### src/rtl/gate_reduce_unit_if.sv
// Streaming bus for gate_reduce_unit: input word handshake, result handshake and status flags.
// Latency: none; this is a plain signal bundle.
// Backpressure: in_ready/out_ready carry the valid-ready flow control in each direction.
// Ports (via modports):
//   slave (the reduce unit): op, in_valid, a, out_ready in; in_ready, out_valid, c, op_err, busy out
//   master (producer/consumer side): the mirror image
//   parity (slave out) exists only when GATE_REDUCE_PARITY_EN is defined
interface gate_reduce_unit_if #(
  parameter int WIDTH = 8
);
  logic [2:0]       op;
  logic             in_valid;
  logic             in_ready;
  logic [WIDTH-1:0] a;
  logic             out_valid;
  logic             out_ready;
  logic [WIDTH-1:0] c;
  logic             op_err;
  logic             busy;
`ifdef GATE_REDUCE_PARITY_EN
  logic             parity;

  modport slave (
    input  op, in_valid, a, out_ready,
    output in_ready, out_valid, c, op_err, busy, parity
  );

  modport master (
    output op, in_valid, a, out_ready,
    input  in_ready, out_valid, c, op_err, busy, parity
  );
`else
  modport slave (
    input  op, in_valid, a, out_ready,
    output in_ready, out_valid, c, op_err, busy
  );

  modport master (
    output op, in_valid, a, out_ready,
    input  in_ready, out_valid, c, op_err, busy
  );
`endif
endinterface

### src/rtl/gate_reduce_unit.sv
// Folds a frame of COUNT words through one bitwise gate (AND/OR/XOR, optionally inverted at the end).
// Latency: out_valid rises on the edge that accepts the last word; at most one frame per COUNT+1 cycles.
// Backpressure: in_ready drops while a result waits; the result holds until out_ready is seen.
// Ports: clk, rst_n (async active-low); bus (gate_reduce_unit_if.slave) carries op/in_valid/in_ready/a,
//   out_valid/out_ready/c, op_err, busy. Optional macro GATE_REDUCE_PARITY_EN adds bus.parity = ^c.
module gate_reduce_unit #(
  parameter int WIDTH = 8,
  parameter int COUNT = 4
) (
  input  logic                clk,
  input  logic                rst_n,
  gate_reduce_unit_if.slave   bus
);

  localparam int            CW   = $clog2(COUNT + 1);
  localparam logic [CW-1:0] LAST = CW'(COUNT);

  typedef enum logic [1:0] {IDLE, ACCUM, DONE} state_t;
  typedef enum logic [1:0] {B_AND, B_OR, B_XOR} base_t;

  state_t           r_state;
  state_t           w_state_nxt;
  base_t            r_base;
  logic             r_inv;
  logic             r_op_err;
  logic [WIDTH-1:0] r_acc;
  logic [WIDTH-1:0] r_c;
  logic [CW-1:0]    r_cnt;

  base_t            w_in_base;
  logic             w_in_inv;
  logic             w_in_err;
  logic             w_in_rdy;
  logic             w_in_xfer;
  logic             w_out_xfer;
  logic [WIDTH-1:0] w_fold;
  logic [WIDTH-1:0] w_acc_nxt;
  logic [CW-1:0]    w_cnt_nxt;
  logic             w_last;
  logic             w_inv;
  logic [WIDTH-1:0] w_res;

  // Decode the incoming op; only used on the first word of a frame.
  // Reserved codes fall back to plain AND and flag an error.
  always_comb begin
    w_in_base = B_AND;
    w_in_inv  = 1'b0;
    w_in_err  = 1'b0;
    case (bus.op)
      3'b001: w_in_base = B_OR;
      3'b010: w_in_base = B_XOR;
      3'b011: w_in_inv  = 1'b1;
      3'b100: begin w_in_base = B_OR;  w_in_inv = 1'b1; end
      3'b101: begin w_in_base = B_XOR; w_in_inv = 1'b1; end
      3'b110, 3'b111: w_in_err = 1'b1;
      default: ;
    endcase
  end

  // Ready/valid depend on registered state only, so no input-to-output combinational path.
  assign w_in_rdy   = (r_state != DONE);
  assign w_in_xfer  = bus.in_valid && w_in_rdy;
  assign w_out_xfer = (r_state == DONE) && bus.out_ready;

  always_comb begin
    case (r_base)
      B_OR:    w_fold = r_acc | bus.a;
      B_XOR:   w_fold = r_acc ^ bus.a;
      default: w_fold = r_acc & bus.a;
    endcase
  end

  // First word seeds the accumulator; later words fold into it.
  assign w_acc_nxt = (r_state == IDLE) ? bus.a : w_fold;
  assign w_cnt_nxt = (r_state == IDLE) ? CW'(1) : r_cnt + CW'(1);
  assign w_last    = (w_cnt_nxt == LAST);
  // For COUNT==1 the frame finishes in IDLE, before the latched invert exists.
  assign w_inv     = (r_state == IDLE) ? w_in_inv : r_inv;
  // Inversion applies once to the finished fold, never per step.
  assign w_res     = w_inv ? ~w_acc_nxt : w_acc_nxt;

  always_ff @(posedge clk or negedge rst_n) begin
    if (!rst_n) r_state <= IDLE;
    else        r_state <= w_state_nxt;
  end

  always_comb begin
    w_state_nxt = r_state;
    case (r_state)
      IDLE, ACCUM: if (w_in_xfer) w_state_nxt = w_last ? DONE : ACCUM;
      DONE:        if (w_out_xfer) w_state_nxt = IDLE;
      default:     w_state_nxt = IDLE;
    endcase
  end

  always_ff @(posedge clk or negedge rst_n) begin
    if (!rst_n) begin
      r_acc    <= '0;
      r_cnt    <= '0;
      r_c      <= '0;
      r_base   <= B_AND;
      r_inv    <= 1'b0;
      r_op_err <= 1'b0;
    end else if (w_in_xfer) begin
      r_acc <= w_acc_nxt;
      r_cnt <= w_cnt_nxt;
      if (r_state == IDLE) begin
        r_base   <= w_in_base;
        r_inv    <= w_in_inv;
        r_op_err <= w_in_err;
      end
      if (w_last) r_c <= w_res;
    end else if (w_out_xfer) begin
      r_cnt <= '0;
    end
  end

`ifdef GATE_REDUCE_PARITY_EN
  logic r_parity;

  always_ff @(posedge clk or negedge rst_n) begin
    if (!rst_n)                  r_parity <= 1'b0;
    else if (w_in_xfer && w_last) r_parity <= ^w_res;
  end

  assign bus.parity = r_parity;
`endif

  assign bus.in_ready  = w_in_rdy;
  assign bus.out_valid = (r_state == DONE);
  assign bus.busy      = (r_state != IDLE);
  assign bus.c         = r_c;
  assign bus.op_err    = r_op_err;

endmodule

### src/flat_wrapper.sv
// flat-port wrapper written by rule: the top's interface ports become plain ports
module gate_reduce_unit_flat 
#(
  parameter int WIDTH = 8,
  parameter int COUNT = 4
)
  (clk, rst_n, bus_op, bus_in_valid, bus_a, bus_out_ready, bus_in_ready, bus_out_valid, bus_c, bus_op_err, bus_busy);
  gate_reduce_unit_if #(.WIDTH(WIDTH)) bus_i ();
  input  logic clk;
  input  logic rst_n;
  input wire logic [$bits(bus_i.op)-1:0] bus_op;
  input wire logic [$bits(bus_i.in_valid)-1:0] bus_in_valid;
  input wire logic [$bits(bus_i.a)-1:0] bus_a;
  input wire logic [$bits(bus_i.out_ready)-1:0] bus_out_ready;
  output wire logic [$bits(bus_i.in_ready)-1:0] bus_in_ready;
  output wire logic [$bits(bus_i.out_valid)-1:0] bus_out_valid;
  output wire logic [$bits(bus_i.c)-1:0] bus_c;
  output wire logic [$bits(bus_i.op_err)-1:0] bus_op_err;
  output wire logic [$bits(bus_i.busy)-1:0] bus_busy;
  assign bus_i.op = bus_op;
  assign bus_i.in_valid = bus_in_valid;
  assign bus_i.a = bus_a;
  assign bus_i.out_ready = bus_out_ready;
  assign bus_in_ready = bus_i.in_ready;
  assign bus_out_valid = bus_i.out_valid;
  assign bus_c = bus_i.c;
  assign bus_op_err = bus_i.op_err;
  assign bus_busy = bus_i.busy;
  gate_reduce_unit #(.WIDTH(WIDTH), .COUNT(COUNT)) u_core (.clk(clk), .rst_n(rst_n), .bus(bus_i));
endmodule
### config.mk
export PLATFORM = asap7
export DESIGN_NAME = gate_reduce_unit_flat
export DESIGN_NICKNAME = d
export VERILOG_FILES = /design/src/rtl/gate_reduce_unit_if.sv /design/src/rtl/gate_reduce_unit.sv /design/src/flat_wrapper.sv
export SDC_FILE = /design/constraint.sdc
export NUM_CORES = 1
export LEC_CHECK = 0
export BUFFER_PORTS_ARGS = -buffer_cell BUFx4_ASAP7_75t_R
export CAP_MARGIN = 20
export CORE_MARGIN = 2
export CORE_UTILIZATION = 62
export CORNER = WC
export CTS_CLUSTER_SIZE = 10
export DETAILED_ROUTE_END_ITERATION = 6
export GPL_TIMING_DRIVEN = 0
export PLACE_DENSITY = 0.87
export SLEW_MARGIN = 0
export SYNTH_ARGS = -nofsm -noshare
export SYNTH_HDL_FRONTEND = slang
export SYNTH_SLANG_ARGS = --single-unit
### constraint.sdc
# times in ps, capacitances in fF
create_clock -name clk -period 850 [get_ports clk]
set_clock_uncertainty 10 [all_clocks]
set_input_delay 170 -clock clk [delete_from_list [all_inputs] [get_ports clk]]
set_output_delay 170 -clock clk [all_outputs]
set_load 1 [all_outputs]
### asap7_excerpts/config.mk
# From asap7/config.mk (excerpt)
# The design's config.mk overrides what is set with ?=.
export DONT_USE_CELLS          = *x1p*_ASAP7* *xp*_ASAP7*
export DONT_USE_CELLS          += SDF* ICG*
export MIN_ROUTING_LAYER       ?= M2
export MIN_CLK_ROUTING_LAYER   ?= M4
export MAX_ROUTING_LAYER       ?= M7
### asap7_excerpts/tech.lef
# From asap7/lef/asap7_tech_1x_201209.lef (excerpt)
LAYER M1
  TYPE ROUTING ;
  DIRECTION VERTICAL ;
  PITCH 0.036 ;
  WIDTH 0.018 ;
END M1
LAYER M2
  TYPE ROUTING ;
  DIRECTION HORIZONTAL ;
  WIDTH 0.018 ;
  PITCH 0.045 0.036 ;
END M2
LAYER M3
  TYPE ROUTING ;
  DIRECTION VERTICAL ;
  PITCH 0.036 ;
  WIDTH 0.018 ;
END M3
LAYER M4
  TYPE ROUTING ;
  DIRECTION HORIZONTAL ;
  PITCH 0.048 ;
  WIDTH 0.024 ;
END M4
LAYER M5
  TYPE ROUTING ;
  DIRECTION VERTICAL ;
  PITCH 0.048 ;
  WIDTH 0.024 ;
END M5
LAYER M6
  TYPE ROUTING ;
  DIRECTION HORIZONTAL ;
  PITCH 0.064 ;
  WIDTH 0.032 ;
END M6
LAYER M7
  TYPE ROUTING ;
  DIRECTION VERTICAL ;
  PITCH 0.064 ;
  WIDTH 0.032 ;
  TYPE ROUTING ;
  DIRECTION VERTICAL ;
END M7
# From asap7/lef/asap7sc7p5t_28_R_1x_220121a.lef (excerpt)
SITE asap7sc7p5t
  CLASS CORE ;
  SIZE 0.054 BY 0.270 ;
END asap7sc7p5t
### asap7_excerpts/setRC.tcl
# From asap7/setRC.tcl (excerpt)
# kohm/um and fF/um, for estimates until the routed wires are extracted.
set_layer_rc -layer M2 -resistance 4.62311E-02 -capacitance 1.84542E-01
set_layer_rc -layer M3 -resistance 3.63251E-02 -capacitance 1.53955E-01
set_layer_rc -layer M4 -resistance 2.03083E-02 -capacitance 1.89434E-01
set_layer_rc -layer M5 -resistance 1.93005E-02 -capacitance 1.71593E-01
set_layer_rc -layer M6 -resistance 1.18619E-02 -capacitance 1.76146E-01
set_layer_rc -layer M7 -resistance 1.25311E-02 -capacitance 1.47030E-01
set_wire_rc -signal -resistance 3.23151E-02 -capacitance 1.73323E-01
set_wire_rc -clock -resistance 5.13971E-02 -capacitance 1.44549E-01
### asap7_excerpts/cells.lib
/* Parts of the Liberty data used for synthesis and timing (excerpt, values as in the source).
   Cells: for some kinds of gate, the type with the most instances after synthesis (run 1). It also
   covers part of the worst setup path after synthesis (run 1). Some of that path's arcs have their
   delay table, with only the index points near the path's slews and loads. The other tables are
   samples, cut to their first index points. All files have the units and conditions of the first.
   Other cells, attributes and tables are omitted. */
/* asap7/lib/NLDM/asap7sc7p5t_INVBUF_RVT_SS_nldm_220122.lib.gz */
library (asap7sc7p5t_INVBUF_RVT_SS_nldm_211120) {
  delay_model : table_lookup;
  capacitive_load_unit (1,ff);
  leakage_power_unit : "1pW";
  time_unit : "1ps";
  voltage_unit : "1V";
  nom_temperature : 100;
  nom_voltage : 0.63;
  operating_conditions (PVT_0P63V_100C) {
    process : 1;
    temperature : 100;
    voltage : 0.63;
  }
  lu_table_template (delay_template_7x7_x1) {
    variable_1 : input_net_transition;
    variable_2 : total_output_net_capacitance;
  }
  cell (BUFx2_ASAP7_75t_R) {
    area : 0.0729;
    pin (Y) {
      direction : output;
      function : "A";
      timing () {
        related_pin : "A";
        timing_sense : positive_unate;
        timing_type : combinational;
        cell_fall (delay_template_7x7_x1) {
          index_1 ("5, 10, 20");
          index_2 ("5.76, 11.52");
          values ( \
            "40.2369, 54.6986", \
            "41.8852, 56.3616", \
            "45.5072, 60.0092" \
          );
        }
      }
    }
    pin (A) {
      direction : input;
      capacitance : 0.5065;
    }
  }
  cell (INVx1_ASAP7_75t_R) {
    area : 0.04374;
    leakage_power () {
      value : 707.158;
    }
    pin (Y) {
      direction : output;
      function : "!A";
      timing () {
        related_pin : "A";
        timing_sense : negative_unate;
        timing_type : combinational;
        cell_rise (delay_template_7x7_x1) {
          index_1 ("40, 80, 160");
          index_2 ("1.44, 2.88, 5.76");
          values ( \
            "26.8262, 36.9058, 55.3468", \
            "36.0015, 49.924, 70.5385", \
            "47.861, 67.3146, 96.2208" \
          );
        }
      }
    }
    pin (A) {
      direction : input;
      capacitance : 0.578766;
    }
  }
  cell (INVx2_ASAP7_75t_R) {
    area : 0.05832;
    pin (Y) {
      direction : output;
      function : "!A";
      timing () {
        related_pin : "A";
        timing_sense : negative_unate;
        timing_type : combinational;
        cell_fall (delay_template_7x7_x1) {
          index_1 ("10, 20, 40");
          index_2 ("1.44, 2.88");
          values ( \
            "9.46342, 13.0007", \
            "12.669, 16.7959", \
            "17.0873, 22.8326" \
          );
        }
      }
    }
    pin (A) {
      direction : input;
      capacitance : 1.10936;
    }
  }
}
/* asap7/lib/NLDM/asap7sc7p5t_OA_RVT_SS_nldm_211120.lib.gz */
library (asap7sc7p5t_OA_RVT_SS_nldm_211120) {
  cell (OA21x2_ASAP7_75t_R) {
    area : 0.10206;
    leakage_power () {
      value : 2495.68;
    }
    pin (Y) {
      direction : output;
      function : "(A1 * B) + (A2 * B)";
    }
    pin (A1) {
      direction : input;
      capacitance : 0.513005;
    }
    pin (A2) {
      direction : input;
      capacitance : 0.542924;
    }
    pin (B) {
      direction : input;
      capacitance : 0.531608;
    }
  }
}
/* asap7/lib/NLDM/asap7sc7p5t_SEQ_RVT_SS_nldm_220123.lib */
library (asap7sc7p5t_SEQ_RVT_SS_nldm_220123) {
  lu_table_template (delay_template_7x7) {
    variable_1 : input_net_transition;
    variable_2 : total_output_net_capacitance;
  }
  power_lut_template (passive_power_template_7x1) {
    variable_1 : input_transition_time;
  }
  cell (DFFASRHQNx1_ASAP7_75t_R) {
    area : 0.37908;
    leakage_power () {
      value : 4004.39;
    }
    pin (QN) {
      direction : output;
      function : "IQN";
      timing () {
        related_pin : "CLK";
        timing_sense : non_unate;
        timing_type : rising_edge;
        cell_fall (delay_template_7x7) {
          index_1 ("5, 10");
          index_2 ("1.44, 2.88, 5.76, 11.52");
          values ( \
            "89.6984, 103.894, 124.444, 157.11", \
            "91.5516, 105.75, 126.286, 158.988" \
          );
        }
      }
    }
    pin (CLK) {
      direction : input;
      capacitance : 0.433982;
      internal_power () {
        when : "(!D * !RESETN * !SETN * !QN)";
        rise_power (passive_power_template_7x1) {
          index_1 ("5, 10, 20");
          values ( \
            "0.212268, 0.210696, 0.208206" \
          );
        }
      }
    }
    pin (D) {
      direction : input;
      capacitance : 0.527811;
    }
    pin (RESETN) {
      direction : input;
      capacitance : 0.704025;
    }
    pin (SETN) {
      direction : input;
      capacitance : 1.02641;
    }
    ff (IQN,IQNN) {
      clear : "!SETN";
      clocked_on : "CLK";
      next_state : "!D";
      preset : "!RESETN";
    }
  }
}
/* asap7/lib/NLDM/asap7sc7p5t_SIMPLE_RVT_SS_nldm_211120.lib.gz */
library (asap7sc7p5t_SIMPLE_RVT_SS_nldm_211120) {
  lu_table_template (delay_template_7x7_x1) {
    variable_1 : input_net_transition;
    variable_2 : total_output_net_capacitance;
  }
  cell (AND2x2_ASAP7_75t_R) {
    area : 0.08748;
    pin (Y) {
      direction : output;
      function : "(A * B)";
      timing () {
        related_pin : "A";
        timing_sense : positive_unate;
        timing_type : combinational;
        cell_rise (delay_template_7x7_x1) {
          index_1 ("40, 80");
          index_2 ("2.88, 5.76, 11.52");
          values ( \
            "42.8406, 52.8431, 71.8235", \
            "50.621, 60.8046, 79.8156" \
          );
        }
      }
    }
    pin (A) {
      direction : input;
      capacitance : 0.447496;
    }
    pin (B) {
      direction : input;
      capacitance : 0.490388;
    }
  }
  cell (NAND2x1_ASAP7_75t_R) {
    area : 0.08748;
    leakage_power () {
      value : 1019.9;
    }
    pin (Y) {
      direction : output;
      function : "(!A) + (!B)";
    }
    pin (A) {
      direction : input;
      capacitance : 0.924899;
    }
    pin (B) {
      direction : input;
      capacitance : 0.924444;
    }
  }
}
Cells and area after synthesis (run 1), for the excerpt's cell types
instances and area
  cell type                      number  area (um2)
  INVx1                          26      1.137
  DFFASRHQNx1                    25      9.477
  NAND2x1                        20      1.750
  OA21x2                         17      1.735
  AND2x2                         10      0.875
  BUFx2                          4       0.292
  INVx2                          2       0.117
  types not in the excerpt (21)  68      8.092
  total                          172     23.474

Cell delays on the worst setup path before layout (run 1)
OpenSTA, ideal clock, no wires.

launch
  path kind = reg2out
  clock arrival at the launching flip-flop = 0.0 ps

arc by arc
  cell type    arc        transitions   input transition (ps)  output load (fF)  arc delay (ps)
  DFFASRHQNx1  CLK to QN  rise to fall  0.0                    3.22              104.5
  INVx1        A to Y     fall to rise  63.3                   2.00              37.0
  AND2x2       A to Y     rise to rise  45.0                   3.28              45.2
  INVx2        A to Y     rise to fall  33.0                   1.49              15.7
  BUFx2        A to Y     fall to fall  15.6                   6.16              44.9

end of the path
  data arrival time = 247.3 ps
  required time = 670.0 ps
  setup slack = 422.7 ps

==> results by group, run 1 <==
Critical path
  • Type of origin of the critical path: flop
  • Start point of the critical path: u_core.r_state[1]
  • Number of cells on the critical path: 5
  • Crit Reg-Reg Endpoint: u_core.bus.c[3]
  • Worst-path cell chain: INVx1 -> AND2x2 -> INVx2 -> BUFx2 -> BUFx4
  • Element type at the critical path end: output pin
  • Slack of the worst reg-to-reg path: around 420 ps
  • Critical path's largest stage delay: between 100 and 150 ps
  • Beginning of the worst register-to-register path: u_core.r_state[0]
  • CP arrival: roughly 420 ps
  • Data required time of the worst path: between 600 and 700 ps
  • Setup Crit Path Kind: reg -> out
  • Critical-path maximum fanout: 10
  • Path depth of the worst reg2reg path: 5
  • Number of buffer and inverter stages on the critical path: 4
  • Last element of the critical path: bus_in_ready
  • Cell class contributing the biggest share of worst-path delay: buffers and inverters
  • Crit-path slowest cell: DFFASRHQNx1

STA
  • Fin. Hold Viols: 0
  • Setup TNS Final: 0 ps
  • Worst-margin pin slew: slightly below 100 ps
  • Min Clock Period, post-route: between 500 and 600 ps
  • Worst rel slew slack: between 60% and 70%
  • Setup repair after global routing missed its margin: no
  • Period utilization: 70.04%
  • Pins Over Slew Limit: 0
  • Finish-stage setup viols: 0
  • Maximum clock frequency: around 1700 MHz
  • Worst path setup slack after routing: 254.7 ps

Global routing
  • Routing usage on M3: between 10 and 15%
  • Total routing resource utilization after global routing: between 5 and 6%
  • Via count of the first global-routing pass: 1,609
  • M4 GRT Util: 1.520%
  • Busiest grt layer: M2
  • Wire length of the first global-routing pass: between 700 and 800 um
  • Largest net degree at the start of global routing: 26
  • Overflow left after global routing: 0
  • M2 Usage GRT: a little over an eighth

Clock network
  • Post-CTS setup buffer count: 0
  • TritonCTS clock tree: built
  • Clock sink count: 25
  • Cell at the root of the clock tree: BUFx2
  • Cts hold-fix bufs: 0
  • Clock buffers created by TritonCTS: 3
  • Number of buffers on the longest clock path: 2
  • CTS H-tree depth: 1
  • Clock-pin transition on the worst setup and hold timing paths: approximately 68 ps
  • Gates resized, CTS repair: 0
  • Clock latency at the later pin of the worst-skew pair: between 70 and 80 ps

Run status
  • Status: complete, no violations

Pwr
  • Power Dens Cells: 6225 mW/mm^2
  • Cell leakage power: approximately 280 nW
  • Worst supply voltage drop on vdd: roughly 2.1 mV

Final layout
  • Design area: approximately 29 um^2
  • Fraction of final layout cells sized beyond drive strength 1: a little under 40%
  • Antenna diode instance count: 0
  • Post-layout net count: 242
  • Layout area overhead: 23.04%
  • Final design utilization: between 80% and 90%

Die
  • Cell row count: 22
  • Initial standard-cell utilization of the core: about two thirds
  • Die outline height: 10.15 um
  • Core region area: 35.93 um^2
  • Horizontal die dimension: approximately 10 um
  • Number of I/O pins: 27
  • Full die area: approximately 100 um^2

Placement
  • Count of port buffers added during placement: 26
  • Final GP Congestion: approximately 0.5
  • Setup Slack @ Placement: 355.4 ps
  • Half-perimeter wire length after placement: ~350 um
  • Standard cell area after detailed placement: about 28 um^2

Job
  • Number of max-cap violations: 0

Yosys
  • Sequential-to-total area share from yosys stat: between 40 and 50%
  • Synthesis warning total: 1
  • Post-synthesis area per instance: around 0.14 um^2
  • Synthesized instance count: 172
  • Number of distinct standard cells referenced by the synthesized netlist: 28
  • FF+latch count, synth: 25
  • Netlist Area Pre-Place: around 23 um^2

Drt
  • Wirelength per Cell: between 1.5 and 2 um
  • Average via count per standard cell: 6.333
  • Post-DRT Antenna Nets: 0
  • Number of detailed-routing iterations run before antenna repair: 3
  • Vias after detailed routing: 1,710
  • Initial DRC Count: 45
  • DRC errors left: 0
  • Final Routed Wirelength: between 400 and 500 um

Min path
  • Hold/Removal Path Class: in -> async
per-stage QoR:
step           power (W)  cells  hold WS [ps]
6_report       0.0001798    270         83.72
3_5_place_dp   0.0001654    266         92.26
3_3_place_gp   0.0001627    266         90.78
5_1_grt        0.0001869    270         80.77
2_1_floorplan  0.0001447    196         85.01
4_1_cts        0.0001803    270         83.88
per-layer routing:
| layer | routed length (um) | part of all wire, % |
|---|---|---|
| M7 | 0 | 0 |
| M6 | 0 | 0 |
| M5 | 23 | 5.1 |
| M4 | 47 | 10 |
| M3 | 223 | 49 |
| M2 | 161 | 35 |
final cells by class:
class	instances	area, um^2
Buffer	9	0.9331
Clock buffer	4	0.4228
Fill cell	185	7.042
Inverter	29	1.327
Multi-Input combinational cell	108	11.69
Sequential cell	25	9.477
Tap cell	44	1.283
Tie cell	25	1.094
Timing Repair Buffer	26	2.654
power by group:
group	leakage, nW	total [W]	internal (W)	switching [W]
combinational	211	0.000111	0.0000630	0.0000482
sequential	61.2	0.0000532	0.0000449	0.00000820
clock	7.07	0.0000151	0.00000674	0.00000837
worst min path at each step:
stage / from / end / slack [ps] / cells past startpoint
after detailed placement: u_core.bus.op_err / u_core.bus.op_err / 92 / 2
after global routing: rst_n / u_core.bus.c[3] / 81 / 1
final: rst_n / u_core.bus.c[3] / 84 / 1
after global placement: u_core.r_inv / u_core.r_inv / 91 / 2
after CTS: rst_n / u_core.bus.c[3] / 84 / 1
after floorplan: u_core.r_inv / u_core.r_inv / 85 / 2
worst reg2reg max path, delay by kind of cell (launching register included):
family                    cells  stage delay (ps)
xor gates and xnor gates      1               36
AOI/OAI and AO/OA             2              111
DFF                           1              135
and+or+nand+nor               2              117
logic make-up (layout without fill, tap and decap cells):
family | after synthesis | count (layout) | synth area share [%]
AOI/OAI and AO/OA | 48 | 48 | 23.42
xor gates and xnor gates | 10 | 10 | 7.329
buffers and inverters | 38 | 68 | 9.627
DFF | 25 | 25 | 40.37
other | 1 | 25 | 0.1863
and+or+nand+nor | 50 | 50 | 19.07
registers in the layout, summed over array words and instances (netlist names):
signal             count
u_core.r_acc           8
u_core.r_base          2
u_core.r_inv           1
u_core.bus.op_err      1
u_core.r_state         2
u_core.bus.c           8
u_core.r_cnt           3
layout by cell type (no fill, tap or decap), drive strengths merged:
cell type,instances
BUF,39
INV,29
DFFASRHQN,25
TIEHI,25
NAND2,20
OA21,17
AO21,14
AND2,11
AND3,10
OA222,8
XNOR2,8
OR3,4
OA211,4
OAI21,3
XOR2,2
AND4,2
OR4,1
OR2,1
AO22,1
NOR2,1
OAI22,1
cell usage after synthesis:
cell type / n / share of area [%]
BUFx4f: 2 / 0.99
BUFx6f: 2 / 1.2
BUFx5: 1 / 0.50
DFFASRHQNx1: 25 / 40
OR4x1: 1 / 0.43
TIEHIx1: 1 / 0.19
OAI22x1: 1 / 0.62
AO21x1: 11 / 4.1
INVx1: 26 / 4.8
AND2x2: 10 / 3.7
AO21x2: 3 / 1.3
NAND2x1: 20 / 7.5
XNOR2x1: 8 / 6.0
INVx3: 1 / 0.31
OR2x2: 1 / 0.37
OA21x2: 17 / 7.4
BUFx2: 4 / 1.2
AND3x1: 10 / 3.7
AND2x4: 1 / 0.62
INVx2: 2 / 0.50
OAI21x1: 3 / 1.5
NOR2x1: 1 / 0.37
OA211x2: 4 / 2.0
AND4x1: 2 / 0.87
OA222x2: 8 / 6.0
XOR2x2: 2 / 1.4
OR3x1: 4 / 1.5
AO22x1: 1 / 0.56
Power figures use the tool's default switching activity.
==> run 2, diff against run 1 <==
--- a/config.mk
+++ b/config.mk
@@ -8,12 +8,12 @@
 export BUFFER_PORTS_ARGS = -buffer_cell BUFx4_ASAP7_75t_R
 export CAP_MARGIN = 20
 export CORE_MARGIN = 2
-export CORE_UTILIZATION = 62
+export CORE_UTILIZATION = 57
 export CORNER = WC
 export CTS_CLUSTER_SIZE = 10
 export DETAILED_ROUTE_END_ITERATION = 6
 export GPL_TIMING_DRIVEN = 0
-export PLACE_DENSITY = 0.87
+export PLACE_DENSITY = 0.81
 export SLEW_MARGIN = 0
 export SYNTH_ARGS = -nofsm -noshare
 export SYNTH_HDL_FRONTEND = slang
==> constraint.sdc (replaced) <==
# times in ps, capacitances in fF
create_clock -name clk -period 590 [get_ports clk]
set_clock_uncertainty 10 [all_clocks]
set_input_delay 118 -clock clk [delete_from_list [all_inputs] [get_ports clk]]
set_output_delay 118 -clock clk [all_outputs]
set_load 1 [all_outputs]
==> run 2 against run 1 <==
Net effect:
- via count decreased by 1.3%
- non-clock buffer count unchanged
- critical path depth stayed put
- routed wire length up 0.44%
- sequential power grew 43%
- hold slack lost 49 ps
- power rose by 44%
- global-route usage decreased by 0.40 points
- first-iteration DRC count up 13%
- flip-flop and latch count unchanged
- register-to-register slack got worse by 260 ps
- critical endpoint unchanged
- largest power group unchanged
- highest routed layer unchanged
==> results by group, run 2 (synthesis gave the netlist of run 1 again) <==
Pwr
  • Cell leakage power: 279.4 nW (unchanged)
  • Seq pwr share: 29.5% (about the same)
  • Power Dens Cells: 8928 mW/mm^2 (+43%)
  • Worst supply voltage drop on vdd: 3.233 mV (+52%)
  • Net switching power: 0.00009288 W (+43%)
  • Proportion of total power due to net switching: 35.95% (-0.11 points)
  • Clock Power Share: 8.3% (about the same)
  • Internal portion of total power: 0.0001652 W (+44%)
  • Logic gate share of total power: 62.1% (about the same)

Critical path
  • Element type at the critical path end: output pin
  • Type of origin of the critical path: flop
  • Setup Crit Path Kind: reg -> out
  • CP arrival: 412 ps (-3 ps)
  • Critical-path maximum fanout: 10 (unchanged)
  • Crit-path slowest cell: DFFASRHQNx1
  • Worst-path cell chain: INVx1 -> AND2x2 -> INVx2 -> BUFx2 -> BUFx4
  • Data required time of the worst path: 462 ps (-208 ps)
  • Critical path's largest stage delay: 132 ps (about the same)

Global routing
  • Wire length of the first global-routing pass: 754 um (-0.53%)
  • Via count of the first global-routing pass: 1,618 (+0.56%)
  • Total routing resource utilization after global routing: 5.212% (-0.40 points)
  • Overflow left after global routing: 0 (unchanged)
  • Largest net degree at the start of global routing: 26 (unchanged)

Clock network
  • Number of buffers on the longest clock path: 2 (unchanged)
  • Clock-pin transition on the worst setup and hold timing paths: 68 ps (about the same)
  • CTS H-tree depth: 1 (unchanged)
  • Clock sink count: 25 (unchanged)
  • Cell at the root of the clock tree: BUFx2
  • TritonCTS clock tree: built
  • Cts hold-fix bufs: 0 (unchanged)
  • Clock latency at the later pin of the worst-skew pair: 75 ps (about the same)
  • Clock buffers created by TritonCTS: 3 (unchanged)
  • Gates resized, CTS repair: 0 (unchanged)
  • Post-CTS setup buffer count: 0 (unchanged)

Final layout
  • Layout area overhead: 23.29%
  • Final design utilization: 73.76% (-6.6 points)
  • Post-layout net count: 242 (unchanged)
  • Commonest cells after routing, fill and taps aside: INVx1, BUFx4, DFFASRHQNx1, TIEHIx1, NAND2x1
  • Antenna diode instance count: 0 (unchanged)
  • Count of placed standard cells in the final layout, fillers left out: 272 (+0.74%)
  • Fraction of final layout cells sized beyond drive strength 1: 38.94% (unchanged)
  • Number of fill cells: 215 (+16%)
  • Design area: 28.94 um^2 (+0.20%)

STA
  • Maximum clock frequency: 1851 MHz
  • Fin. Hold Viols: 0 (unchanged)
  • Worst hold slack across all endpoints: 34.34 ps (-49.39 ps)
  • Finish-stage setup viols: 0 (unchanged)
  • Setup TNS Final: 0 ps (unchanged)
  • Period utilization: between 90 and 100%
  • Min Clock Period, post-route: 540.4 ps
  • Pins Over Slew Limit: 0 (unchanged)
  • Setup repair after global routing missed its margin: no
  • Worst rel slew slack: 68.87% (-0.27 points)
  • Worst-margin pin slew: 99.60 ps (+0.8719 ps)

Placement
  • Half-perimeter wire length after placement: 360.3 um (+1.8%)
  • Count of port buffers added during placement: 26 (unchanged)
  • Final GP Congestion: 0.4916 (-1.7%)
  • Standard cell area after detailed placement: 28.52 um^2 (+0.20%)
  • Placed cell count: 268 (+0.75%)

Drt
  • Number of detailed-routing iterations run before antenna repair: 2 (-1)
  • Final Routed Wirelength: 457 um (+0.44%)
  • Vias after detailed routing: 1,688 (-1.3%)
  • Average via count per standard cell: 6.206 (-2.0%)
  • Wirelength per Cell: 1.680 um (-0.30%)
  • DRC errors left: 0 (unchanged)
  • Initial DRC Count: 51 (+13%)
  • Post-DRT Antenna Nets: 0 (unchanged)

Run status
  • Status: complete, no violations

Job
  • Number of max-cap violations: 0 (unchanged)

Die
  • Initial standard-cell utilization of the core: 59.83% (-5.5 points)
  • Horizontal die dimension: 10.42 um (+2.6%)
  • Die outline height: 10.42 um (+2.6%)
  • Cell row count: 23 (+4.5%)
  • Full die area: 108.5 um^2 (+5.3%)
  • Number of I/O pins: 27 (unchanged)
  • Core region area: 39.23 um^2 (+9.2%)

Min path
  • Hold/Removal Path Class: in -> async
-- run 2: cell counts in the layout (fill, tap and decap cells not counted) --
No cell type changed its count.
-- run 2: layout make-up --
| class | instances | area, um^2 | share of cell area (%) |
|---|---|---|---|
| Multi-Input combinational cell | 108 | 11.69 | 40.40 |
| Tie cell | 25 | 1.094 | 3.778 |
| Buffer | 9 | 0.9331 | 3.224 |
| Clock buffer | 4 | 0.4228 | 1.461 |
| Timing Repair Buffer | 26 | 2.654 | 9.169 |
| Tap cell | 46 | 1.341 | 4.635 |
| Sequential cell | 25 | 9.477 | 32.75 |
| Inverter | 29 | 1.327 | 4.584 |
-- run 2: power by group through the flow --
stage          Combinational (W)  Clock (W)  Sequential [W]
6_report                0.000161  0.0000215       0.0000763
5_1_grt                 0.000169  0.0000228       0.0000775
4_1_cts                 0.000161  0.0000218       0.0000764
3_5_place_dp            0.000161          0       0.0000776
3_3_place_gp            0.000158          0       0.0000771
2_1_floorplan           0.000132          0       0.0000759
-- run 2: final timing paths --
kind / cells past startpoint / start / endpoint / slack, ps
max: 5 / u_core.r_state[1] / bus_in_ready / 50
max in group asynchronous: 1 / rst_n / u_core.r_acc[1] / 501
min in group clk: 2 / bus_out_ready / u_core.r_state[1] / 43
min: 1 / rst_n / u_core.bus.c[2] / 34
max reg2reg: 5 / u_core.r_state[0] / u_core.bus.c[3] / 154
min reg2reg: 2 / u_core.r_inv / u_core.r_inv / 88
-- run 2: worst max-delay path: cells and delay by family (launching register included) --
family	cells	cell delay [ps]
buffers and inverters	4	158
flip-flops	1	132
AND/OR/NAND/NOR	1	45
-- run 2: routing by layer --
metal  track usage (%)  routed length (um)  up-vias
M7                   0                   0        -
M1                   -                   -      650
M3               10.90                 232      122
M2               11.00                 159      895
M5               2.000                  22        0
M4               1.321                  42       21
M6                   0                   0        0
-- run 2: per-stage QoR --
step | setup WS, ps | total power [W]
4_1_cts | 48.70 | 0.0002595
3_5_place_dp | 148.0 | 0.0002385
5_1_grt | 35.51 | 0.0002690
6_report | 49.64 | 0.0002584
3_3_place_gp | 150.4 | 0.0002348
2_1_floorplan | 201.3 | 0.0002084
==> run 3, diff against run 2 <==
--- a/config.mk
+++ b/config.mk
@@ -10,10 +10,11 @@
 export CORE_MARGIN = 2
 export CORE_UTILIZATION = 57
 export CORNER = WC
+export CTS_BUF_LIST = BUFx8_ASAP7_75t_R BUFx16f_ASAP7_75t_R
 export CTS_CLUSTER_SIZE = 10
 export DETAILED_ROUTE_END_ITERATION = 6
 export GPL_TIMING_DRIVEN = 0
-export PLACE_DENSITY = 0.81
+export PLACE_DENSITY_LB_ADDON = 0.25
 export SLEW_MARGIN = 0
 export SYNTH_ARGS = -nofsm -noshare
 export SYNTH_HDL_FRONTEND = slang
==> run 3 against run 2 <==
Net effect:
- first-iteration DRC count fell by 14%
- combinational power barely moved
- largest cell class unchanged
- die area did not move
- count of clock-buffer cells in the layout fell by 1
- largest power group unchanged
- register-to-register slack improved by 11 ps
- hold slack improved by 19 ps
- core utilization rose by 0.37 points
- sequential power rose by 0.7%
- non-clock buffer count did not move
- setup slack improved by 25 ps
==> results by group, run 3 (synthesis gave the netlist of run 1 again) <==
Placement
  • Standard cell area after detailed placement: 28.52 um^2 (unchanged)
  • Count of port buffers added during placement: 26 (unchanged)
  • Half-perimeter wire length after placement: 355.4 um (-1.4%)
  • Placed cell count: 268 (unchanged)
  • Final GP Congestion: 0.4899 (-0.35%)

Clock network
  • Post-CTS setup buffer count: 0 (unchanged)
  • Cts hold-fix bufs: 0 (unchanged)
  • TritonCTS clock tree: built
  • Clock-pin transition on the worst setup and hold timing paths: 26 ps (-42 ps)
  • Clock sink count: 25 (unchanged)
  • Cell at the root of the clock tree: BUFx8
  • Number of buffers on the longest clock path: 2 (unchanged)
  • Clock buffers created by TritonCTS: 3 (unchanged)
  • CTS H-tree depth: 1 (unchanged)
  • Gates resized, CTS repair: 0 (unchanged)
  • Clock latency at the later pin of the worst-skew pair: 66 ps (-9 ps)

Final layout
  • Commonest cells after routing, fill and taps aside: INVx1, BUFx4, DFFASRHQNx1, TIEHIx1, NAND2x1
  • Count of placed standard cells in the final layout, fillers left out: 272 (unchanged)
  • Most common cell after layout, fill and taps aside: INVx1
  • Antenna diode instance count: 0 (unchanged)
  • Layout area overhead: 23.91%
  • Fraction of final layout cells sized beyond drive strength 1: 38.50% (-0.44 points)
  • Final design utilization: 74.14% (+0.37 points)
  • Post-layout net count: 242 (unchanged)
  • Design area: 29.09 um^2 (+0.50%)

STA
  • Worst rel slew slack: 68.43% (-0.44 points)
  • Fin. Hold Viols: 0 (unchanged)
  • Setup repair after global routing missed its margin: no
  • Maximum clock frequency: 1942 MHz (+4.9%)
  • Setup TNS Final: 0 ps (unchanged)
  • Min Clock Period, post-route: 515.0 ps (-25.32 ps)
  • Pins Over Slew Limit: 0 (unchanged)
  • Period utilization: 87.29% (-4.3 points)
  • Worst-margin pin slew: 101.0 ps (+1.415 ps)
  • Finish-stage setup viols: 0 (unchanged)

Critical path
  • Type of origin of the critical path: flop
  • Last element of the critical path: bus_in_ready
  • Slack of the worst reg-to-reg path: 165 ps (+11 ps)
  • Crit Reg-Reg Endpoint: u_core.bus.c[3]
  • Critical-path maximum fanout: 10 (unchanged)
  • Start point of the critical path: u_core.r_state[1]
  • CP arrival: 387 ps (-25 ps)
  • Element type at the critical path end: output pin
  • Data required time of the worst path: 462 ps (about the same)
  • Setup Crit Path Kind: reg -> out
  • Path depth of the worst reg2reg path: 5 (unchanged)
  • Beginning of the worst register-to-register path: u_core.r_state[0]

Global routing
  • Wire length of the first global-routing pass: 754 um (unchanged)
  • Overflow left after global routing: 0 (unchanged)
  • Via count of the first global-routing pass: 1,665 (+2.9%)
  • Total routing resource utilization after global routing: 5.177% (-0.035 points)
  • Largest net degree at the start of global routing: 26 (unchanged)

Run status
  • Status: complete, no violations

Die
  • Full die area: 108.5 um^2 (unchanged)
  • Horizontal die dimension: 10.42 um (unchanged)
  • Initial standard-cell utilization of the core: 59.83% (unchanged)
  • Die outline height: 10.42 um (unchanged)
  • Cell row count: 23 (unchanged)
  • Core region area: 39.23 um^2 (unchanged)
  • Number of I/O pins: 27 (unchanged)

Drt
  • Final Routed Wirelength: 456 um (-0.22%)
  • Number of detailed-routing iterations run before antenna repair: 4 (+2)
  • Initial DRC Count: 44 (-14%)
  • Wirelength per Cell: 1.676 um (-0.22%)
  • Post-DRT Antenna Nets: 0 (unchanged)
  • DRC errors left: 0 (unchanged)
  • Vias after detailed routing: 1,693 (+0.30%)
  • Average via count per standard cell: 6.224 (+0.30%)

Pwr
  • Cell leakage power: 282.6 nW (+1.1%)
  • Power Dens Cells: 9028 mW/mm^2 (+1.1%)
  • Worst supply voltage drop on vdd: 3.543 mV (+9.6%)

Min path
  • Hold/Removal Path Class: in -> async

Job
  • Number of max-cap violations: 0 (unchanged)
-- run 3: layout make-up --
cell class | instances | area [um^2]
plain buffers | 9 | 0.9331
clock buffers | 3 | 0.5249
clock inverters | 1 | 0.04374
fillers | 206 | 10.15
inverters | 29 | 1.327
multi-input cells | 108 | 11.69
flip-flops and latches | 25 | 9.477
well taps | 46 | 1.341
tie cells | 25 | 1.094
repair buffers | 26 | 2.654
-- run 3: how the worst min path moves through the flow --
stage | depth (start not counted) | end
after floorplan | 0 | u_core.bus.c[0]
after global placement | 2 | u_core.r_inv
after detailed placement | 2 | u_core.r_inv
after CTS | 1 | u_core.bus.c[7]
after global routing | 1 | u_core.bus.c[3]
final | 1 | u_core.bus.c[7]
-- run 3: through the flow --
stage,hold WS (ps),power [W],setup WS [ps]
floorplan,79.75,0.0002084,201.3
global placement,89.23,0.0002341,152.3
detailed placement,91.20,0.0002378,150.0
CTS,55.31,0.0002638,75.79
global route,55.72,0.0002730,60.24
finish,53.62,0.0002626,74.96
-- run 3: critical path: stages (launching register included) --
cell	delay, ps
DFFASRHQNx1	118
INVx1	41
AND2x2	45
INVx2	17
BUFx2	48
BUFx4	51
-- run 3: routing by layer --
metal	GRT usage, %	wire length, um	up-vias
M1	-	-	646
M2	10.91	164	923
M3	10.96	235	97
M4	1.431	36	27
M5	1.736	20	0
M6	0	0	0
M7	0	0	-
-- run 3: where the power goes --
part | total [W] | switching (W) | internal [W]
combinational | 0.000160 | 0.0000691 | 0.0000908
sequential | 0.0000768 | 0.0000116 | 0.0000651
clock | 0.0000257 | 0.0000118 | 0.0000138
total | 0.000263 | 0.0000926 | 0.000170
